<file path="config.mk">
export PLATFORM = asap7
export DESIGN_NAME = cic_interp_x10
export DESIGN_NICKNAME = d
export VERILOG_FILES = /design/src/rtl/cic_interp_x10.sv
export SDC_FILE = /design/constraint.sdc
export NUM_CORES = 2
export LEC_CHECK = 0
export BUFFER_PORTS_ARGS = -buffer_cell BUFx4_ASAP7_75t_R
export CAP_MARGIN = 20
export CELL_PAD_IN_SITES_DETAIL_PLACEMENT = 2
export CELL_PAD_IN_SITES_GLOBAL_PLACEMENT = 2
export CORE_ASPECT_RATIO = 0.75
export CORE_UTILIZATION = 40
export CORNER = BC
export CTS_CLUSTER_SIZE = 24
export DETAILED_ROUTE_END_ITERATION = 7
export PLACE_DENSITY_LB_ADDON = 0.1
export SLEW_MARGIN = 25
export SYNTH_ARGS = -nofsm -noshare
export SYNTH_HDL_FRONTEND = slang
export SYNTH_SLANG_ARGS = --single-unit
</file>
<file path="constraint.sdc">
# times in ps, capacitances in fF
create_clock -name clk -period 880 [get_ports clk]
set_clock_uncertainty 15 [all_clocks]
set_input_delay 132 -clock clk [delete_from_list [all_inputs] [get_ports clk]]
set_output_delay 132 -clock clk [all_outputs]
set_load 10 [all_outputs]
</file>
<file path="src/rtl/cic_interp_x10.sv">
// Complex x10 CIC interpolator (N=3, M=1): low-rate I/Q enters through a valid/ready
// hold register, gain-corrected high-rate I/Q leaves as a strobe on every output tick.
module cic_interp_x10 #(
    parameter int                 IN_W        = 16,
    parameter int                 R           = 10,
    parameter int                 CLK_PER_OUT = 2,
    parameter int                 INT_W       = 26,
    parameter int                 SHIFT       = 7,
    parameter logic signed [15:0] GAIN        = 16'sd20972
) (
    input  logic            clk,
    input  logic            rst_n,
    input  logic [IN_W-1:0] s_i_data,
    input  logic [IN_W-1:0] s_q_data,
    input  logic            s_valid,
    output logic            s_ready,
    output logic [IN_W-1:0] m_i_data,
    output logic [IN_W-1:0] m_q_data,
    output logic            m_valid,
    output logic            underrun,
    input  logic            clr_underrun
);
    localparam int PW = INT_W - SHIFT + 16;
    localparam logic signed [PW-1:0] RND    = PW'(2**13);
    localparam logic signed [PW-1:0] SAT_HI = PW'(2**(IN_W-1) - 1);
    localparam logic signed [PW-1:0] SAT_LO = PW'(-(2**(IN_W-1)));
    localparam logic [IN_W-1:0]      OUT_HI = {1'b0, {(IN_W-1){1'b1}}};
    localparam logic [IN_W-1:0]      OUT_LO = {1'b1, {(IN_W-1){1'b0}}};

    logic [3:0]            phase_cnt;
    logic [3:0]            slot_cnt;
    logic                  tick;
    logic                  slot_tick;
    logic                  xfer;
    logic                  hold_valid;
    logic [IN_W-1:0]       hold_i;
    logic [IN_W-1:0]       hold_q;
    logic                  inject;
    logic signed [INT_W-1:0] x [2];
    logic signed [INT_W-1:0] c1 [2];
    logic signed [INT_W-1:0] c2 [2];
    logic signed [INT_W-1:0] c3 [2];
    logic signed [INT_W-1:0] d1 [2];
    logic signed [INT_W-1:0] d2 [2];
    logic signed [INT_W-1:0] d3 [2];
    logic signed [INT_W-1:0] comb_out [2];
    logic signed [INT_W-1:0] int1 [2];
    logic signed [INT_W-1:0] int2 [2];
    logic signed [INT_W-1:0] int3 [2];

    function automatic logic signed [INT_W-1:0] sext(input logic [IN_W-1:0] v);
        return {{(INT_W-IN_W){v[IN_W-1]}}, v};
    endfunction

    // Scale, apply Q2.14 gain, round half-up and clip to the output width.
    function automatic logic [IN_W-1:0] gain_sat(input logic signed [INT_W-1:0] acc);
        logic signed [PW-1:0] prod;
        logic signed [PW-1:0] rnd;
        prod = PW'(acc >>> SHIFT) * PW'(GAIN);
        rnd  = (prod + RND) >>> 14;
        if (rnd > SAT_HI)      return OUT_HI;
        else if (rnd < SAT_LO) return OUT_LO;
        else                   return rnd[IN_W-1:0];
    endfunction

    assign tick      = (phase_cnt == 4'(CLK_PER_OUT - 1));
    assign slot_tick = tick && (slot_cnt == 4'd0);
    assign s_ready   = !hold_valid;
    assign xfer      = s_valid && s_ready;

    always_ff @(posedge clk or negedge rst_n) begin
        if (!rst_n) begin
            phase_cnt <= '0;
            slot_cnt  <= '0;
        end else begin
            phase_cnt <= tick ? 4'd0 : phase_cnt + 4'd1;
            if (tick) slot_cnt <= (slot_cnt == 4'(R - 1)) ? 4'd0 : slot_cnt + 4'd1;
        end
    end

    // A load can only coincide with a consume when the register was empty.
    always_ff @(posedge clk or negedge rst_n) begin
        if (!rst_n) begin
            hold_valid <= 1'b0;
            hold_i     <= '0;
            hold_q     <= '0;
            underrun   <= 1'b0;
        end else begin
            if (xfer) begin
                hold_valid <= 1'b1;
                hold_i     <= s_i_data;
                hold_q     <= s_q_data;
            end else if (slot_tick) begin
                hold_valid <= 1'b0;
            end
            if (slot_tick && !hold_valid) underrun <= 1'b1;
            else if (clr_underrun)        underrun <= 1'b0;
        end
    end

    always_comb begin
        x[0] = hold_valid ? sext(hold_i) : '0;
        x[1] = hold_valid ? sext(hold_q) : '0;
        for (int k = 0; k < 2; k++) begin
            c1[k] = x[k] - d1[k];
            c2[k] = c1[k] - d2[k];
            c3[k] = c2[k] - d3[k];
        end
    end

    always_ff @(posedge clk or negedge rst_n) begin
        if (!rst_n) begin
            for (int k = 0; k < 2; k++) begin
                d1[k]       <= '0;
                d2[k]       <= '0;
                d3[k]       <= '0;
                comb_out[k] <= '0;
                int1[k]     <= '0;
                int2[k]     <= '0;
                int3[k]     <= '0;
            end
            inject <= 1'b0;
        end else begin
            if (slot_tick) begin
                for (int k = 0; k < 2; k++) begin
                    d1[k]       <= x[k];
                    d2[k]       <= c1[k];
                    d3[k]       <= c2[k];
                    comb_out[k] <= c3[k];
                end
            end
            if (tick) begin
                for (int k = 0; k < 2; k++) begin
                    int1[k] <= int1[k] + (inject ? comb_out[k] : '0);
                    int2[k] <= int2[k] + int1[k];
                    int3[k] <= int3[k] + int2[k];
                end
            end
            // Comb result is injected on the tick after the slot tick, then zero-stuffed.
            if (slot_tick) inject <= 1'b1;
            else if (tick) inject <= 1'b0;
        end
    end

    always_ff @(posedge clk or negedge rst_n) begin
        if (!rst_n) begin
            m_i_data <= '0;
            m_q_data <= '0;
            m_valid  <= 1'b0;
        end else begin
            m_valid <= tick;
            if (tick) begin
                m_i_data <= gain_sat(int3[0]);
                m_q_data <= gain_sat(int3[1]);
            end
        end
    end
endmodule

</file>
## Word-level counts from Yosys, hierarchy flattened

Cells that the tools add are included.

| operators by class | value |
|---|---|
| $add $sub $neg | 16 |
| multipliers | 2 |
| magnitude comparators | 4 |
| eq/ne operators | 2 |
| muxes and demuxes | 16 |
| reduce and logical (&&, ||, !) cells | 8 |

Operators with widths:

| cell | number |
|---|---|
| adder 26 bit | 6 |
| subtractor 26 bit | 6 |
| two-way mux 26 bit | 4 |
| adder 35 x 15 -> 35 bit (second input constant) | 2 |
| multiplier 19 x 14 -> 33 bit (second input constant) | 2 |
| two-way mux 16 bit | 4 |
| > comparator 21 x 16 -> 1 bit (second input constant) | 2 |
| less-than comparator 21 x 16 -> 1 bit (second input constant) | 2 |
| adder 4 x 1 -> 4 bit (second input constant) | 2 |
| two-way mux 4 bit | 2 |
| two-way mux 1 bit | 6 |
| nonzero test 2 bit | 3 |
| == test 4 x 1 -> 1 bit (second input constant) | 1 |
| == test 4 bit (second input constant) | 1 |
| zero test 4 bit | 1 |
| logical AND 1 bit | 3 |
| zero test 1 bit | 1 |

| storage, ports and cells | value |
|---|---|
| register bits | 440 |
| bits of input ports | 36 |
| output and inout bits | 35 |
| word-level logic and storage cells | 72 |

## Logic depth before layout (Yosys ltp)

| depth | value |
|---|---|
| depth in word-level cells | 5 |
| mapped depth | 43 |
| mapped depth without buffers | 32 |

## Worst setup path after synthesis

No wires, ideal clock.

| path | value |
|---|---|
| path kind | register to register |
| from | register inject |
| to | register int1[25] (netlist bit) |
| setup time | 14.7 ps |
| arrival | 975.0 ps |
| required time | 850.3 ps |
| slack | -124.6 ps |
| cell stages (with the launch flop) | 44 |
| buffers on the path | 16 |
| clock period less this slack | 1,004.6 ps |
| path through | DFFASRHQNx1 > BUFx3 > BUFx3 > BUFx3 > BUFx2 > BUFx2 > BUFx2 > BUFx2 > BUFx2 > BUFx2 > BUFx2 > BUFx2 > BUFx2 > BUFx2 > BUFx2 > BUFx2 > OR3x1 > FAx1 > [8 not listed] > AND3x1 > OA211x2 > OA33x2 > AO221x1 > OA21x2 > OAI22x1 > OAI21x1 > OA211x2 > BUFx2 > OR4x1 > AND5x1 > OR4x1 > AND5x1 > INVx1 > FAx1 > OR3x1 > AND3x1 > XNOR2x2 |

| between the ends | value |
|---|---|
| longest elaborated chain between the ends | 2 |

RTL lines:

| what | line | RTL |
|---|---|---|
| from (decl) | 38 | `logic inject;` |
| from (signal assigned) | 122 | `inject <= 1'b0;` |
| from (signal assigned) | 140 | `if (slot_tick) inject <= 1'b1;` |
| from (signal assigned) | 141 | `else if (tick) inject <= 1'b0;` |
| two-way mux 26 bit | 134 | `int1[k] <= int1[k] + (inject ? comb_out[k] : '0);` |
| adder 26 bit | 134 |  |
| to (signal, indexed assignment) | 134 |  |
| to (decl) | 47 | `logic signed [INT_W-1:0] int1 [2];` |

No other way between the ends.
A chain may end at the register's enable or synchronous reset.

==> qor.yml <==
outcome:
  outcome: "completed"
final_layout:
  layout.cells.non_filler: 4882
  fin_nets: 4800
  post_route_design_area_sq_um: 610
  proportion_of_layout_cells_with_a_drive_suffix_above_1: 0.389
  area_growth_pct: 5.71
  diodes: 0
  utilization: 0.427
setup_path:
  cpMaxStageDelayCell: "FAx1_ASAP7_75t_R"
  reg2reg_from: "hold_valid$_DFFE_PN0P_"
  path_max_fanout: 24
  ff2ff_setup_slack_ps: 64
  critical_path.startpoint_type: "flip-flop"
  critical_path.endpoint_type: "flip-flop"
  max_stage_delay_ps: 128
  crit_start: "hold_valid$_DFFE_PN0P_"
  critical_path_required_ps: 928
  critPathArrivalTime_ps: 863
  criticalPathCategory: "flip-flop to flip-flop"
placement:
  post_dp_area_sq_um: 596
  place.detailed.hpwl_mm: 8.32
  place.detailed.instances: 4836
  gp_congestion: 0.555
  numPortBuffers: 70
clock_network:
  cts.hold.buffers_added: 0
  cts.clk_slew.worst_paths_ps: 14
  cts_tree: "built"
  cts.sink_count: 396
  cts_buffer_depth: 3
  ctsRootBufferMaster: "BUFx16f_ASAP7_75t_R"
  post_cts_resize_count: 0
  htree_levels: 1
  cts_setup_buffers: 0
  clkLatencyLatePin_ps: 73
  tritoncts.num_buffers: 24
detailed_routing:
  drt-pass1-iter-count: 4
  finalWirelength_mm: 11.1
  drc_violations: 0
  routed_via_density: 7.45
  route.antenna.remaining_nets: 0
  routed-via-count: 36400
  wl_per_cell_microns: 2.28
  detailedRoute.firstIterationViolations: 923
sta:
  max_slew.worst_pin.slew_ps: 224
  finalSetupViolCount: 0
  max_slew_margin: 0.298
  fin_crit_sh: 0.927
  fmax_mhz: 1230
  slew_violations: 0
  final_hold_viol_count: 0
  layout_min_cycle_time_ps: 816
  unrepaired_setup_endpoints_after_global_routing: "no"
yosys:
  synth_top_flop_cell: "DFFASRHQNx1_ASAP7_75t_R"
  synth_warnings: 1
  synthArstFlopShare: 1.00
  mappedNetlistArea_sq_um: 577
  avgSynthCellArea_sq_um: 0.135
  yosys.cell_types.count: 51
  postSynthCellCount: 4280
  yosys_register_bits: 396
  synth_seq_area_share: 0.260
floorplanning:
  floorplan.io_pins: 71
  die_w_microns: 45.9
  row_count: 121
  fp.dieArea_sq_mm: 0.00160
  die-height_microns: 34.9
  placeableCoreArea_sq_mm: 0.00143
  start_util: 0.404
global_routing:
  pin_count_of_the_biggest_net_entering_global_routing: 115
  globalRoute.totalOverflow: 0
  grt_first_pass_wirelength_mm: 18.1
  via_count_of_the_first_global_routing_pass: 35000
  gr-usage-all-layers: 0.0833
hold_path:
  hp-start: "m_q_data[6]$_DFFE_PN0P_"
  worst_hold_path_type: "flip-flop to flip-flop"
run:
  drv.max_cap_violation_count: 0
stage by stage:
stage | hold slack, ps | worst slack (ps) | setup TNS [ps]
floorplan | 22.0 | -0.108 | -0.108
global placement | 23.3 | 71.8 | 0
detailed placement | 23.5 | 65.8 | 0
CTS | 23.8 | 58.3 | 0
global route | 24.7 | 32.9 | 0
finish | 23.6 | 64.4 | 0
worst max-delay path, delay by kind of cell, from the launching register on:
kind                     cells  cell delay [ps]
AO/OA/AOI/OAI               15              290
adder cells (fa/ha/maj)      5              240
buffers and inverters        6              101
AND/OR/NAND/NOR              4               75
flip-flops                   1               53
XOR/XNOR                     1               26
state kept, by name, indices dropped and copies added (netlist names), 16 cells and up:
register and cells:
comb_out 52, d1 32, d2 34, d3 46, hold_i 16, hold_q 16
int1 52, int2 52, int3 52, m_i_data 16, m_q_data 16
cells in the final DEF, fill, tap and decap left out, types with 105 or more instances in the layout:
cell and n:
INVx1_ASAP7_75t_R 440, XNOR2x2_ASAP7_75t_R 471, DFFASRHQNx1_ASAP7_75t_R 396, NOR2x1_ASAP7_75t_R 250, TIEHIx1_ASAP7_75t_R 396, AND3x1_ASAP7_75t_R 105
OR3x1_ASAP7_75t_R 142, AND2x2_ASAP7_75t_R 260, MAJx2_ASAP7_75t_R 209, XOR2x2_ASAP7_75t_R 191, OR2x2_ASAP7_75t_R 141, NAND2x1_ASAP7_75t_R 179
OA21x2_ASAP7_75t_R 173, AO21x1_ASAP7_75t_R 313, FAx1_ASAP7_75t_R 200
worst paths after layout:
path	cells after the start	end
worst max register to register	31	comb_out[23]$_DFFE_PN0P_
min in group asynchronous	1	hold_q[12]$_DFFE_PN0P_
worst min register to register	1	m_q_data[6]$_DFFE_PN0P_
worst max-delay path	31	comb_out[23]$_DFFE_PN0P_
max in group asynchronous	3	m_i_data[8]$_DFFE_PN0P_
worst min-delay path	1	m_q_data[6]$_DFFE_PN0P_
routing by layer:
layer / wire [microns] / track usage / up-vias
M4: 394 / 0.0102 / 47
M5: 111 / 0.00628 / 0
M6: 0 / 0 / 0
M3: 5140 / 0.161 / 740
M2: 5470 / 0.229 / 21700
M1: - / - / 13900
M7: 0 / 0 / -
cells by family after synthesis:
family,after synthesis,synth area share
XOR/XNOR,667,0.185
buffers and inverters,723,0.0697
AO/OA/AOI/OAI,910,0.184
other,1,0.0000758
flip-flops,396,0.260
AND/OR/NAND/NOR,1174,0.183
adder cells (fa/ha/maj),409,0.118
Yosys cell counts (29+ instances only):
cell / number / area [sq um]
AOI22x1_ASAP7_75t_R: 61 / 8.89
AO32x1_ASAP7_75t_R: 29 / 3.38
AND3x1_ASAP7_75t_R: 105 / 9.19
NAND2x1_ASAP7_75t_R: 180 / 15.7
NOR2x1_ASAP7_75t_R: 250 / 21.9
OAI21x1_ASAP7_75t_R: 54 / 6.30
AO22x1_ASAP7_75t_R: 31 / 4.07
OR2x2_ASAP7_75t_R: 141 / 12.3
OA211x2_ASAP7_75t_R: 42 / 4.90
AO221x1_ASAP7_75t_R: 39 / 5.69
XNOR2x2_ASAP7_75t_R: 471 / 75.5
BUFx2_ASAP7_75t_R: 271 / 19.8
MAJx2_ASAP7_75t_R: 209 / 27.4
OR3x1_ASAP7_75t_R: 142 / 12.4
OA21x2_ASAP7_75t_R: 173 / 17.7
DFFASRHQNx1_ASAP7_75t_R: 396 / 150
AO21x1_ASAP7_75t_R: 313 / 27.4
AOI21x1_ASAP7_75t_R: 46 / 5.37
FAx1_ASAP7_75t_R: 200 / 40.8
AND2x2_ASAP7_75t_R: 261 / 22.8
INVx1_ASAP7_75t_R: 441 / 19.3
XOR2x2_ASAP7_75t_R: 191 / 30.6
OR4x1_ASAP7_75t_R: 49 / 5.00
cell type report:
class | count | area (sq um)
well taps | 303 | 8.84
clock buffers | 30 | 10.9
tie cells | 396 | 17.3
fillers | 8741 | 820
multi-input cells | 3160 | 387
flip-flops and latches | 396 | 150
inverters | 443 | 19.5
repair buffers | 143 | 15.1
clock inverters | 11 | 1.28
Power is not shown: default switching activity piles up to over one toggle a cycle in this logic, so the estimate is an artifact.
